[src/rtl/period_meter_pkg.sv]
// Shared definitions for the period meter: FSM state encoding.
// Kept in a package so other blocks that observe the meter's state agree on the encoding.
package period_meter_pkg;

    typedef logic [0:0] state_t;

    localparam state_t ST_SYNC = 1'b0;
    localparam state_t ST_MEAS = 1'b1;

endpackage

[src/rtl/period_meter_sync_edge_det.sv]
// Two-flop synchronizer plus one delay flop, with rising/falling edge detect.
// Reusable for any slow asynchronous level that must be brought into the clk domain.
module sync_edge_det (
    input  logic clk,
    input  logic reset,
    input  logic d,
    output logic q,
    output logic rise,
    output logic fall
);

    logic s1;
    logic s2;
    logic s3;

    // NOTE: sequential state uses non-blocking assignments so every flop samples pre-edge values.
    always_ff @(posedge clk) begin
        if (reset) begin
            s1 <= 1'b0;
            s2 <= 1'b0;
            s3 <= 1'b0;
        end else begin
            s1 <= d;
            s2 <= s1;
            s3 <= s2;
        end
    end

    assign q    = s2;
    assign rise = s2 & ~s3;
    assign fall = ~s2 & s3;

endmodule

[src/rtl/period_meter.sv]
// Measures period and high time of a slow asynchronous square wave in clk cycles,
// flags whether the period is within tolerance, and times out when edges stop.
module period_meter
    import period_meter_pkg::*;
#(
    parameter int CNT_W      = 16,
    parameter int TIMEOUT    = 1000,
    parameter int EXP_PERIOD = 2,
    parameter int TOL        = 0
) (
    input  logic             clk,
    input  logic             reset,
    input  logic             sig_in,
    output logic [CNT_W-1:0] period_out,
    output logic [CNT_W-1:0] high_out,
    output logic             valid,
    output logic             in_range,
    output logic             timeout,
    output logic             active
);

    localparam logic [CNT_W-1:0] TIMEOUT_C = CNT_W'(TIMEOUT);

    // Window bounds carry one extra bit so EXP_PERIOD+TOL cannot wrap; the low
    // bound is clamped at zero instead of underflowing when TOL > EXP_PERIOD.
    localparam int LO_I = (TOL > EXP_PERIOD) ? 0 : EXP_PERIOD - TOL;
    localparam int HI_I = EXP_PERIOD + TOL;
    localparam logic [CNT_W:0] LO_C = (CNT_W+1)'(LO_I);
    localparam logic [CNT_W:0] HI_C = (CNT_W+1)'(HI_I);

    logic             sig_s;
    logic             rise;
    logic             fall_unused;
    state_t           state;
    logic [CNT_W-1:0] cnt;
    logic [CNT_W-1:0] hcnt;
    logic [CNT_W:0]   cnt_ext;

    sync_edge_det u_sync (
        .clk   (clk),
        .reset (reset),
        .d     (sig_in),
        .q     (sig_s),
        .rise  (rise),
        .fall  (fall_unused)
    );

    assign cnt_ext = {1'b0, cnt};
    assign active  = (state == ST_MEAS);

    // NOTE: only control and result registers are reset; there is no memory here that would need it.
    always_ff @(posedge clk) begin
        if (reset) begin
            state      <= ST_SYNC;
            cnt        <= '0;
            hcnt       <= '0;
            period_out <= '0;
            high_out   <= '0;
            valid      <= 1'b0;
            in_range   <= 1'b0;
            timeout    <= 1'b0;
        end else begin
            valid   <= 1'b0;
            timeout <= 1'b0;
            if (state == ST_SYNC) begin
                if (rise) begin
                    state <= ST_MEAS;
                    cnt   <= CNT_W'(1);
                    hcnt  <= CNT_W'(1);
                end else begin
                    cnt  <= '0;
                    hcnt <= '0;
                end
            end else begin
                // A rise on the timeout cycle still completes a normal measurement.
                if (rise) begin
                    period_out <= cnt;
                    high_out   <= hcnt;
                    in_range   <= (cnt_ext >= LO_C) && (cnt_ext <= HI_C);
                    valid      <= 1'b1;
                    cnt        <= CNT_W'(1);
                    hcnt       <= CNT_W'(1);
                end else if (cnt == TIMEOUT_C) begin
                    timeout <= 1'b1;
                    state   <= ST_SYNC;
                    cnt     <= '0;
                    hcnt    <= '0;
                end else begin
                    cnt  <= cnt + CNT_W'(1);
                    hcnt <= hcnt + CNT_W'(sig_s);
                end
            end
        end
    end

endmodule

[config.mk]
export PLATFORM = ihp-sg13g2
export DESIGN_NAME = period_meter
export DESIGN_NICKNAME = d
export VERILOG_FILES = /design/src/rtl/period_meter_pkg.sv /design/src/rtl/period_meter_sync_edge_det.sv /design/src/rtl/period_meter.sv
export SDC_FILE = /design/constraint.sdc
export NUM_CORES = 1
export LEC_CHECK = 0
export BUFFER_PORTS_ARGS = -buffer_cell sg13g2_buf_2
export CAP_MARGIN = 20
export CORE_AREA = 18 18 94 153
export CTS_CLUSTER_SIZE = 5
export DETAILED_ROUTE_END_ITERATION = 7
export DIE_AREA = 0 0 112 171
export PLACE_DENSITY_LB_ADDON = 0.2
export SLEW_MARGIN = 20
export SYNTH_ARGS = -nofsm -noshare
export SYNTH_HDL_FRONTEND = slang
export SYNTH_SLANG_ARGS = --single-unit
export TNS_END_PERCENT = 50
[constraint.sdc]
create_clock -name clk -period 3.1 [get_ports clk]
set_clock_uncertainty 0.05 [all_clocks]
set_input_delay 0.31 -clock clk [delete_from_list [all_inputs] [get_ports clk]]
set_output_delay 0.31 -clock clk [all_outputs]
set_load 0.005 [all_outputs]
==> summary.txt, run 1 <==
Run status
  – Status: finished, violations left
  – Failing checks: max-fanout violations

Yosys
  – Multiplexer share of the synthesized area: 0%
  – Largest family of logic cells by synthesized area: simple AND/OR/NAND/NOR gates
  – Mapped Area: between 5000 and 6000 um2
  – Compound-Gate Fraction of Synth Area: 7.030%
  – Seq/Total Area, Yosys: between 50% and 60%
  – Syn avg cell area: ~18 um2
  – XOR/XNOR share of the synthesized area: under 10%
  – Main synth FF type: dfrbpq_1
  – Synth unique cells: 25
  – Synth warn: 1
  – Simple-Gate Fraction of Synth Area: between 20% and 30%
  – Synthesized flop and latch total: 71
  – Syn Inst Count: approximately 330

CTS
  – CTS hold repair buffers: 0
  – CTS Root Cell: buf_4
  – CTS clock-pin slew for the worst setup and hold paths: 0.03 ns
  – Sink Count: between 70 and 80
  – # Post-CTS Setup Buffers: 0
  – # H-tree levels: 4
  – Worst skew pair latency: 0.33 ns
  – Clock tree from TritonCTS: built
  – CTS max path bufs: 2
  – CTS Buf Count: 17
  – CTS resizes: 0

STA
  – Crit path setup slack, layout: 1.307 ns
  – Least-Margin Pin Slew: around 0.4 ns
  – Relative slew slack: 84.42%
  – Setup TNS: 0 ns
  – Final setup viols: 0
  – RSZ-0062 raised after global routing: no
  – Final min period: 1.793 ns
  – Max-slew violations: 0
  – Period utilisation layout: 57.85%
  – Max-fanout violation count: 1
  – Final hold slack: ~0.079 ns
  – Hold Vio Cnt, Final: 0
  – Fmax: approximately 560 MHz

Cells and area
  – ANT cells: 0
  – Area grow syn2layout: 21.25%
  – Area of the multi-input gates: between 2000 and 2500 um2
  – Post-layout instance area: slightly above 7000 um2
  – Number of fill cells in the layout: 472
  – Share of cells above drive strength 1: a little under an eighth
  – Sequential standard cell area: around 3500 um2
  – Commonest non-fill, non-tap cell in the layout: nand2_1
  – Commonest non-fill, non-tap cells in the layout: nand2_1, dfrbpq_1, tiehi
  – Nets: approximately 460

Worst setup path
  – Crit path cell chain: nand4_1 > or3_2 > o21ai_1 > buf_1 > buf_1 > nor2_1
  – Slowest cell on crit path: nand4_1
  – Arr. time, crit path: 1.95 ns
  – CP dominant cell by count: buf_1
  – Maximum fanout along the worst path: 8
  – CP startpoint kind: flip-flop
  – Max stage delay on crit path: 0.36 ns
  – Crit path buf inv count: 2
  – CP required: approximately 3.3 ns
  – Crit Path Category: flip-flop to flip-flop
  – Worst Setup End Kind: flip-flop
  – Delay-heaviest family, CP: simple AND/OR/NAND/NOR gates

Global route
  – Gr ovfl total: 0
  – Vias in the first global route: about 2400
  – Initial antenna violation count: 0
  – First-pass GRT wire length: between 15000 and 20000 um
  – Global Route Usage Sum: between 7 and 8%
  – Largest net degree at the start of global routing: 17

Placed design
  – Dpl ws: between 1 and 1.5 ns
  – Placed Area: between 6000 and 7000 um2
  – Hpwl dp: ~7400 um
  – GPL Wtd Cong: between 0.4 and 0.5
  – Port buffer count: 38

Routing
  – Routed wl Metal3: roughly 3200 um
  – DR DRC count: 0
  – Via density per instance: approximately 5.3
  – DR WL/cell: 20.20 um
  – First DRT Iteration DRCs: between 100 and 150
  – Final ANT Viol Nets: 0
  – Final wirelength: roughly 9400 um
  – Metal4 routed WL: about 220 um
  – DR pass1 iterations: 4
  – Wl on Metal2: approximately 6000 um
  – Via count: 2461

Min path
  – Worst Hold Class: primary input to flip-flop

Die
  – I/O pins: 39
  – Std cell rows: 35
  – Die Ht: 171 um
  – Die area: roughly 19000 um2
  – Tapcell Cnt: 0
  – Overall die width: 112 um
  – Core Footprint: ~10000 um2
  – Initial Util: approximately 59%

Pwr
  – Peak VDD IR: roughly 0.0028 V
  – Leakage: roughly 210 nW
  – P per Cell Area: between 200 and 300 nW/um2
  – Tot Pwr: 1.914 mW

Flow run
  – Maxcap violations: 0
cell families after synthesis:
| family | count (synthesis) |
|---|---|
| AO/OA/AOI/OAI | 44 |
| flip-flops | 71 |
| buffers and inverters | 27 |
| other | 1 |
| XOR/XNOR | 27 |
| AND/OR/NAND/NOR | 162 |
synthesized netlist by cell type, types with 2 or more instances:
| cell | number | area, um2 |
|---|---|---|
| o21ai_1 | 4 | 36.29 |
| nand2b_1 | 6 | 54.43 |
| nor4_1 | 11 | 119.8 |
| inv_1 | 8 | 43.55 |
| nor2_1 | 33 | 239.5 |
| nand3_1 | 11 | 99.79 |
| xnor2_1 | 19 | 275.8 |
| a21o_1 | 2 | 25.40 |
| a21oi_1 | 37 | 335.7 |
| nand2_1 | 74 | 537.1 |
| xor2_1 | 8 | 116.1 |
| nor2b_1 | 4 | 36.29 |
| dfrbpq_1 | 71 | 3478 |
| nand4_1 | 9 | 97.98 |
| buf_1 | 15 | 108.9 |
| nor3_1 | 8 | 72.58 |
| and4_1 | 2 | 29.03 |
| buf_8 | 3 | 70.76 |
through the flow:
step,std cells,utilization [%]
3_3_place_gp,441,66.82
2_1_floorplan,402,-
4_1_cts,467,71.25
6_report,467,71.25
3_5_place_dp,441,66.82
5_1_grt,467,71.25
layout make-up:
| cell class | instances | area share, % |
|---|---|---|
| sequential | 71 | 48.97 |
| multi-input combinational | 233 | 30.06 |
| tie | 71 | 7.254 |
| timing repair buffer | 58 | 6.897 |
| clock buffer | 17 | 5.517 |
| clock inverter | 9 | 0.6897 |
| inverter | 8 | 0.6130 |
registers in the layout, indices dropped and copies added (netlist names):
register    flops
cnt            16
hcnt           16
high_out       16
period_out     16
active          1
in_range        1
timeout         1
u_sync.q        1
u_sync.s1       1
u_sync.s3       1
valid           1
report_power, final:
group          internal (mW)  switching (mW)
registers               1.24         0.00223
clock network          0.397           0.243
logic                0.00651          0.0222
worst register-to-register path, delay by kind of cell (launching register included):
family                 cells  stage delay, ns
DFF                        1            0.24
and+or+nand+nor            3            0.72
buffers and inverters      2            0.40
AOI/OAI and AO/OA          1            0.26
path summary, 6_finish.rpt:
kind,startpoint,end,slack (ns),cells after the start
max,cnt[7],hcnt[6],1.31,6
min,sig_in,u_sync.s1,0.08,2
min reg2reg,u_sync.s1,u_sync.q,0.21,1
max reg2reg,cnt[7],hcnt[6],1.31,6
per-layer routing:
| layer | up-vias | track usage, % | share of wire, % |
|---|---|---|---|
| Metal1 | 1358 | - | - |
| Metal2 | 1061 | 22.92 | 63 |
| Metal3 | 40 | 9.056 | 34 |
| Metal4 | 2 | 0.07532 | 2.4 |
| Metal5 | - | 0 | 0.13 |
(Power assumes the default switching activity.)
==> run 2, diff against run 1 <==
--- a/config.mk
+++ b/config.mk
@@ -5,12 +5,13 @@
 export SDC_FILE = /design/constraint.sdc
 export NUM_CORES = 1
 export LEC_CHECK = 0
+export ABC_AREA = 1
 export BUFFER_PORTS_ARGS = -buffer_cell sg13g2_buf_2
 export CAP_MARGIN = 20
-export CORE_AREA = 18 18 94 153
+export CORE_AREA = 18 18 94 152
 export CTS_CLUSTER_SIZE = 5
 export DETAILED_ROUTE_END_ITERATION = 7
-export DIE_AREA = 0 0 112 171
+export DIE_AREA = 0 0 112 170
 export PLACE_DENSITY_LB_ADDON = 0.2
 export SLEW_MARGIN = 20
 export SYNTH_ARGS = -nofsm -noshare
==> constraint.sdc (replaced) <==
create_clock -name clk -period 1.8 [get_ports clk]
set_clock_uncertainty 0.05 [all_clocks]
set_input_delay 0.18 -clock clk [delete_from_list [all_inputs] [get_ports clk]]
set_output_delay 0.18 -clock clk [all_outputs]
set_load 0.005 [all_outputs]
==> summary.txt, run 2 <==
Global route
  – Metal4 usage: 0.1004% (was 0.07532%)
  – Initial antenna violation count: 0 (unchanged)
  – First-pass GRT wire length: 14390 um (was 15490 um)
  – Global Route Usage Sum: 6.945% (was 7.571%)
  – GRT Metal3 Usage: 9.353% (was 9.056%)
  – Metal2 usage: 19.58% (was 22.92%)
  – Vias in the first global route: 2397 (was 2396)
  – Gr ovfl total: 0 (unchanged)
  – Gr busiest metal: Metal2 (unchanged)
  – Largest net degree at the start of global routing: 17 (unchanged)

Pwr
  – Peak VDD IR: 0.003588 V (was 0.002829 V)
  – Leakage: 223.5 nW (was 209.5 nW)
  – Tot Pwr: 3.325 mW (was 1.914 mW)
  – P per Cell Area: 482.3 nW/um2 (was 269.4 nW/um2)

Routing
  – Via count: 2336 (was 2461)
  – Final wirelength: 8618 um (was 9435 um)
  – DR DRC count: 0 (unchanged)
  – Final ANT Viol Nets: 0 (unchanged)
  – First DRT Iteration DRCs: 115 (was 136)
  – DR WL/cell: 18.53 um (was 20.20 um)
  – DR pass1 iterations: 4 (unchanged)
  – Via density per instance: 5.024 (was 5.270)

Cells and area
  – ANT cells: 0 (unchanged)
  – Share of cells above drive strength 1: 14.84% (was 11.99%)
  – Commonest non-fill, non-tap cells in the layout: dfrbpq_1, tiehi, inv_1 (was nand2_1, dfrbpq_1, tiehi)
  – Area grow syn2layout: 26.00% (was 21.25%)
  – Nets: 461 (was 463)

Worst setup path
  – CP required: 1.96 ns (was 3.26 ns)
  – Crit Path Category: flip-flop to flip-flop (unchanged)
  – Arr. time, crit path: 1.79 ns (was 1.95 ns)
  – Slowest cell on crit path: dfrbpq_1 (was nand4_1)
  – Maximum fanout along the worst path: 5 (was 8)
  – Worst reg-to-reg path cell count: 10 (was 6)
  – CP startpoint kind: flip-flop (unchanged)
  – Origin of the critical flop-to-flop path: u_sync.q (was cnt[7])
  – Max stage delay on crit path: 0.21 ns (was 0.36 ns)
  – R2r setup slk: 0.17 ns (was 1.31 ns)
  – R2r endpoint: hcnt[15] (was hcnt[6])
  – CP dominant cell by count: nor3_2 (was buf_1)
  – Crit path cell chain: nand2_2 > nor3_2 > nand4_1 > buf_2 > nor3_2 > nand4_1 > nor3_2 > nand3_1 > nand2_1 > nor2b_2 (was nand4_1 > or3_2 > o21ai_1 > buf_1 > buf_1 > nor2_1)
  – Setup crit start: u_sync.q (was cnt[7])
  – Worst Setup End Kind: flip-flop (unchanged)

Yosys
  – Seq/Total Area, Yosys: 63.58% (was 59.37%)
  – Synth top cells by count: dfrbpq_1, inv_1, nor2_1 (was nand2_1, dfrbpq_1, a21oi_1)
  – Simple-Gate Fraction of Synth Area: 17.31% (was 22.73%)
  – Synth warn: 1 (unchanged)
  – Syn avg cell area: 17.15 um2 (was 17.65 um2)
  – Main synth FF type: dfrbpq_1 (unchanged)
  – Largest family of logic cells by synthesized area: simple AND/OR/NAND/NOR gates (unchanged)
  – Mapped Area: 5470 um2 (was 5859 um2)
  – Most common cell in the synthesized netlist: dfrbpq_1 (was nand2_1)
  – Synth unique cells: 21 (was 25)
  – Synth area leader: dfrbpq_1 (unchanged)
  – Multiplexer share of the synthesized area: 0% (unchanged)
  – Compound-Gate Fraction of Synth Area: 11.77% (was 7.030%)
  – Synthesized flop and latch total: 71 (unchanged)
  – XOR/XNOR share of the synthesized area: 0.2653% (was 6.689%)
  – Syn Inst Count: 319 (was 332)
  – Synth top area cells: dfrbpq_1, a21oi_1, nor2_1, o21ai_1, inv_1 (was dfrbpq_1, nand2_1, a21oi_1, xnor2_1, nor2_1)
  – Synth top area share: 63.58% (was 59.37%)

STA
  – Setup TNS: 0 ns (unchanged)
  – Final min period: 1.625 ns (was 1.793 ns)
  – Hold Vio Cnt, Final: 0 (unchanged)
  – Least-Margin Pin Slew: 0.3018 ns (was 0.3906 ns)
  – Period utilisation layout: 90.28% (was 57.85%)
  – Max-slew violations: 0 (unchanged)
  – RSZ-0062 raised after global routing: no (unchanged)
  – Final setup viols: 0 (unchanged)
  – Relative slew slack: 87.96% (was 84.42%)
  – Max-fanout violation count: 1 (unchanged)
  – Fmax: 615.4 MHz (was 557.7 MHz)

Placed design
  – Hpwl dp: 6742 um (was 7368 um)
  – GPL Wtd Cong: 0.4733 (was 0.4693)
  – Port buffer count: 38 (unchanged)

Die
  – Overall die width: 112 um (unchanged)
  – Die Ht: 170 um (was 171 um)
  – Core Footprint: 9970 um2 (unchanged)
  – Std cell rows: 35 (unchanged)
  – Die area: 19040 um2 (was 19150 um2)
  – Tapcell Cnt: 0 (unchanged)
  – Initial Util: 54.87% (was 58.76%)
  – I/O pins: 39 (unchanged)

Run status
  – Failing checks: max-fanout violations (unchanged)
  – Status: finished, violations left (unchanged)

CTS
  – Clock tree from TritonCTS: built (unchanged)
  – CTS clock-pin slew for the worst setup and hold paths: 0.03 ns (about the same)
  – CTS resizes: 0 (unchanged)
  – CTS max path bufs: 2 (unchanged)
  – # H-tree levels: 4 (unchanged)
  – CTS Root Cell: buf_4 (unchanged)
  – CTS Buf Count: 17 (unchanged)
  – Worst skew pair latency: 0.33 ns (about the same)
  – Sink Count: 71 (unchanged)

Min path
  – Hold_sp: u_sync.s1 (was sig_in)
  – Worst Hold Class: flip-flop to flip-flop (was primary input to flip-flop)
  – Min-Delay Endpoint: u_sync.q (was u_sync.s1)
  – Hold path depth: 1 (was 2)

Flow run
  – Maxcap violations: 0 (unchanged)
run 2: through the flow:
stage	utilization (%)	worst slack, ns	hold WS (ns)	std cells	area, um2
2_1_floorplan	-	0.3880	0.1964	389	5978
3_3_place_gp	64.13	0.2709	0.2086	435	6394
3_5_place_dp	64.13	0.1835	0.2078	435	6394
4_1_cts	69.04	0.1751	0.2198	464	6884
5_1_grt	69.14	0.02831	0.2325	465	6893
6_report	69.14	0.1749	0.2192	465	6893
run 2: final cells by class:
type                            count  area, um2
Clock buffer                       17      391.9
Clock inverter                      9      48.99
Fill cell                         494       3077
Inverter                           52      284.9
Multi-Input combinational cell    182       1606
Sequential cell                    71       3478
Tie cell                           71      515.3
Timing Repair Buffer               63      567.9
run 2: power breakdown:
group | switching, mW | internal, mW
Sequential | 0.00521 | 2.15
Combinational | 0.0434 | 0.0195
Clock | 0.421 | 0.684
run 2: cell families after synthesis:
| family | count (synthesis) |
|---|---|
| AOI/OAI and AO/OA | 71 |
| xor gates and xnor gates | 1 |
| buffers and inverters | 65 |
| DFF | 71 |
| other | 1 |
| and+or+nand+nor | 110 |
run 2: how the worst max path moves through the flow:
stage,to,slack [ns],cells after the start
final,hcnt[15],0.17,10
after global routing,hcnt[15],0.03,10
after CTS,hcnt[15],0.18,9
after detailed placement,hcnt[15],0.18,9
after global placement,hcnt[12],0.27,8
after floorplan,hcnt[15],0.39,9
run 2: worst max-delay path: cells and delay by family (launching register included):
kind / cells / cell delay, ns
AND/OR/NAND/NOR: 9 / 1.14
flip-flops: 1 / 0.21
buffers and inverters: 1 / 0.12
run 2: layer usage:
layer / wire length [um] / vias up
Metal5: 0 / -
Metal4: 168 / 0
Metal3: 3223 / 24
Metal2: 5227 / 993
Metal1: - / 1319
run 2: repair_timing:
item	4_1_cts	5_1_grt
endpoints found under the setup margin	0	1
hold buffers	3	0
setup buffers	0	1
endpoints found under the hold margin	6	0
==> run 3, diff against run 2 <==
--- a/config.mk
+++ b/config.mk
@@ -6,12 +6,12 @@
 export NUM_CORES = 1
 export LEC_CHECK = 0
 export ABC_AREA = 1
-export BUFFER_PORTS_ARGS = -buffer_cell sg13g2_buf_2
 export CAP_MARGIN = 20
-export CORE_AREA = 18 18 94 152
+export CORE_AREA = 18 18 92 149
 export CTS_CLUSTER_SIZE = 5
 export DETAILED_ROUTE_END_ITERATION = 7
-export DIE_AREA = 0 0 112 170
+export DIE_AREA = 0 0 110 167
+export DONT_BUFFER_PORTS = 1
 export PLACE_DENSITY_LB_ADDON = 0.2
 export SLEW_MARGIN = 20
 export SYNTH_ARGS = -nofsm -noshare
==> summary.txt, run 3 (synthesized netlist as in run 2, its figures left out) <==
Global route
  – Metal2 usage: 19.91% (was 19.58%)
  – GRT Metal3 Usage: 9.751% (was 9.353%)
  – Gr ovfl total: 0 (unchanged)
  – Metal4 usage: 0% (was 0.1004%)
  – Vias in the first global route: 2332 (was 2397)
  – Initial antenna violation count: 0 (unchanged)
  – Largest net degree at the start of global routing: 17 (unchanged)
  – Global Route Usage Sum: 7.077% (was 6.945%)
  – First-pass GRT wire length: 14230 um (was 14390 um)
  – Gr busiest metal: Metal2 (unchanged)

Cells and area
  – ANT cells: 0 (unchanged)
  – Nets: 424 (was 461)
  – Share of cells above drive strength 1: 7.009% (was 14.84%)
  – Area grow syn2layout: 20.07% (was 26.00%)
  – Sequential standard cell area: 3478 um2 (unchanged)
  – Area of the multi-input gates: 1606 um2 (unchanged)
  – Number of fill cells in the layout: 457 (was 494)
  – Commonest non-fill, non-tap cells in the layout: dfrbpq_1, tiehi, inv_1 (unchanged)
  – Final Core Density: 69.59% (was 69.14%)

Min path
  – Worst Hold Class: flip-flop to flip-flop (unchanged)
  – Hold_sp: u_sync.s1 (unchanged)
  – Hold path depth: 1 (unchanged)
  – Min-Delay Endpoint: u_sync.q (unchanged)

Routing
  – DR pass1 iterations: 4 (unchanged)
  – DR WL/cell: 19.74 um (was 18.53 um)
  – DR DRC count: 0 (unchanged)
  – Via count: 2234 (was 2336)
  – Wl on Metal2: 5201 um (was 5227 um)
  – Metal4 routed WL: 112 um (was 168 um)
  – Via density per instance: 5.220 (was 5.024)
  – Final ANT Viol Nets: 0 (unchanged)
  – Final wirelength: 8449 um (was 8618 um)
  – Routed wl Metal3: 3134 um (was 3223 um)
  – First DRT Iteration DRCs: 138 (was 115)

Die
  – Std cell rows: 34 (was 35)
  – Die area: 18370 um2 (was 19040 um2)
  – I/O pins: 39 (unchanged)
  – Overall die width: 110 um (was 112 um)
  – Core Footprint: 9439 um2 (was 9970 um2)
  – Tapcell Cnt: 0 (unchanged)
  – Initial Util: 57.96% (was 54.87%)
  – Die Ht: 167 um (was 170 um)

STA
  – Max-slew violations: 0 (unchanged)
  – Fmax: 615.6 MHz (was 615.4 MHz)
  – Final min period: 1.624 ns (was 1.625 ns)
  – Final setup viols: 0 (unchanged)
  – Period utilisation layout: 90.24% (was 90.28%)
  – Max-fanout violation count: 1 (unchanged)
  – Hold Vio Cnt, Final: 0 (unchanged)
  – Least-Margin Pin Slew: 0.2526 ns (was 0.3018 ns)
  – Relative slew slack: 89.93% (was 87.96%)

Placed design
  – Hpwl dp: 6475 um (was 6742 um)
  – GPL Wtd Cong: 0.4745 (was 0.4733)
  – Port buffer count: 0 (was 38)

Run status
  – Status: finished, violations left (unchanged)
  – Failing checks: max-fanout violations (unchanged)

CTS
  – CTS max path bufs: 2 (unchanged)
  – CTS resizes: 0 (unchanged)
  – CTS clock-pin slew for the worst setup and hold paths: 0.03 ns (about the same)
  – Sink Count: 71 (unchanged)
  – CTS Buf Count: 17 (unchanged)
  – CTS Root Cell: buf_4 (unchanged)
  – Clock tree from TritonCTS: built (unchanged)
  – Worst skew pair latency: 0.33 ns (about the same)
  – # H-tree levels: 4 (unchanged)

Worst setup path
  – Origin of the critical flop-to-flop path: u_sync.q (unchanged)
  – R2r setup slk: 0.18 ns (was 0.17 ns)
  – CP required: 1.96 ns (about the same)
  – Maximum fanout along the worst path: 5 (unchanged)
  – Crit Path Category: flip-flop to flip-flop (unchanged)
  – Worst reg-to-reg path cell count: 11 (was 10)
  – Worst Setup End Kind: flip-flop (unchanged)
  – R2r endpoint: hcnt[15] (unchanged)
  – Arr. time, crit path: 1.79 ns (about the same)
  – CP startpoint kind: flip-flop (unchanged)

Flow run
  – Maxcap violations: 0 (unchanged)

Pwr
  – Peak VDD IR: 0.006962 V (was 0.003588 V)
  – Leakage: 208.9 nW (was 223.5 nW)
  – Tot Pwr: 3.315 mW (was 3.325 mW)
  – P per Cell Area: 504.8 nW/um2 (was 482.3 nW/um2)
## run 3: cell count changes in the layout (fill, tap and decap cells not counted)
cell / change
buf_8: +1
buf_1: +2
buf_2: -40
## run 3: cell type report
cell class / instances / share of cell area, %
clock buffers: 17 / 5.967
clock inverters: 9 / 0.7459
inverters: 52 / 4.337
multi-input cells: 182 / 24.45
flip-flops and latches: 71 / 52.96
tie cells: 71 / 7.845
repair buffers: 26 / 3.702
## run 3: layer usage
layer | up-vias | share of wire, %
Metal5 | - | 0
Metal4 | 0 | 1.3
Metal3 | 27 | 37
Metal2 | 963 | 62
Metal1 | 1244 | -
## run 3: worst max-delay path: stages, from the launching register on
cell and delay, ns:
dfrbpq_1 0.21, nand2_2 0.09, nor3_2 0.11, nand4_1 0.14, buf_4 0.11, nor3_2 0.12, nand4_1 0.15, buf_2 0.12
nor3_2 0.13, nand3_1 0.12, nand2_1 0.06, nor2b_2 0.10
## run 3: worst max path at each step
stage | from | end | slack, ns | depth (start not counted)
5_1_grt | u_sync.q | hcnt[15] | -0.03 | 11
6_report | u_sync.q | hcnt[15] | 0.18 | 11
2_1_floorplan | u_sync.q | hcnt[15] | 0.39 | 9
3_5_place_dp | u_sync.q | hcnt[15] | 0.18 | 9
4_1_cts | u_sync.q | hcnt[15] | 0.14 | 9
3_3_place_gp | u_sync.q | hcnt[15] | 0.18 | 9
## run 3: repair_timing
| action | CTS | global route |
|---|---|---|
| endpoints found under the setup margin | 0 | 2 |
| setup buffers | 0 | 3 |
| hold endpoints to repair | 9 | 0 |
| hold buffers | 3 | 0 |
## run 3: through the flow
stage	setup slack (ns)	instance area (um2)	TNS, ns	hold WS, ns	std cells
after floorplan	0.3880	5978	0	0.1964	389
after global placement	0.1841	6047	0	0.1864	396
after detailed placement	0.1775	6047	0	0.1869	396
after CTS	0.1354	6537	0	0.2152	425
after global routing	-0.02649	6568	-0.02649	0.2193	428
final	0.1756	6568	0	0.2137	428
## run 3: power breakdown
| part | switching (mW) | internal, mW |
|---|---|---|
| Sequential | 0.00726 | 2.15 |
| Combinational | 0.0402 | 0.0128 |
| Clock | 0.419 | 0.684 |
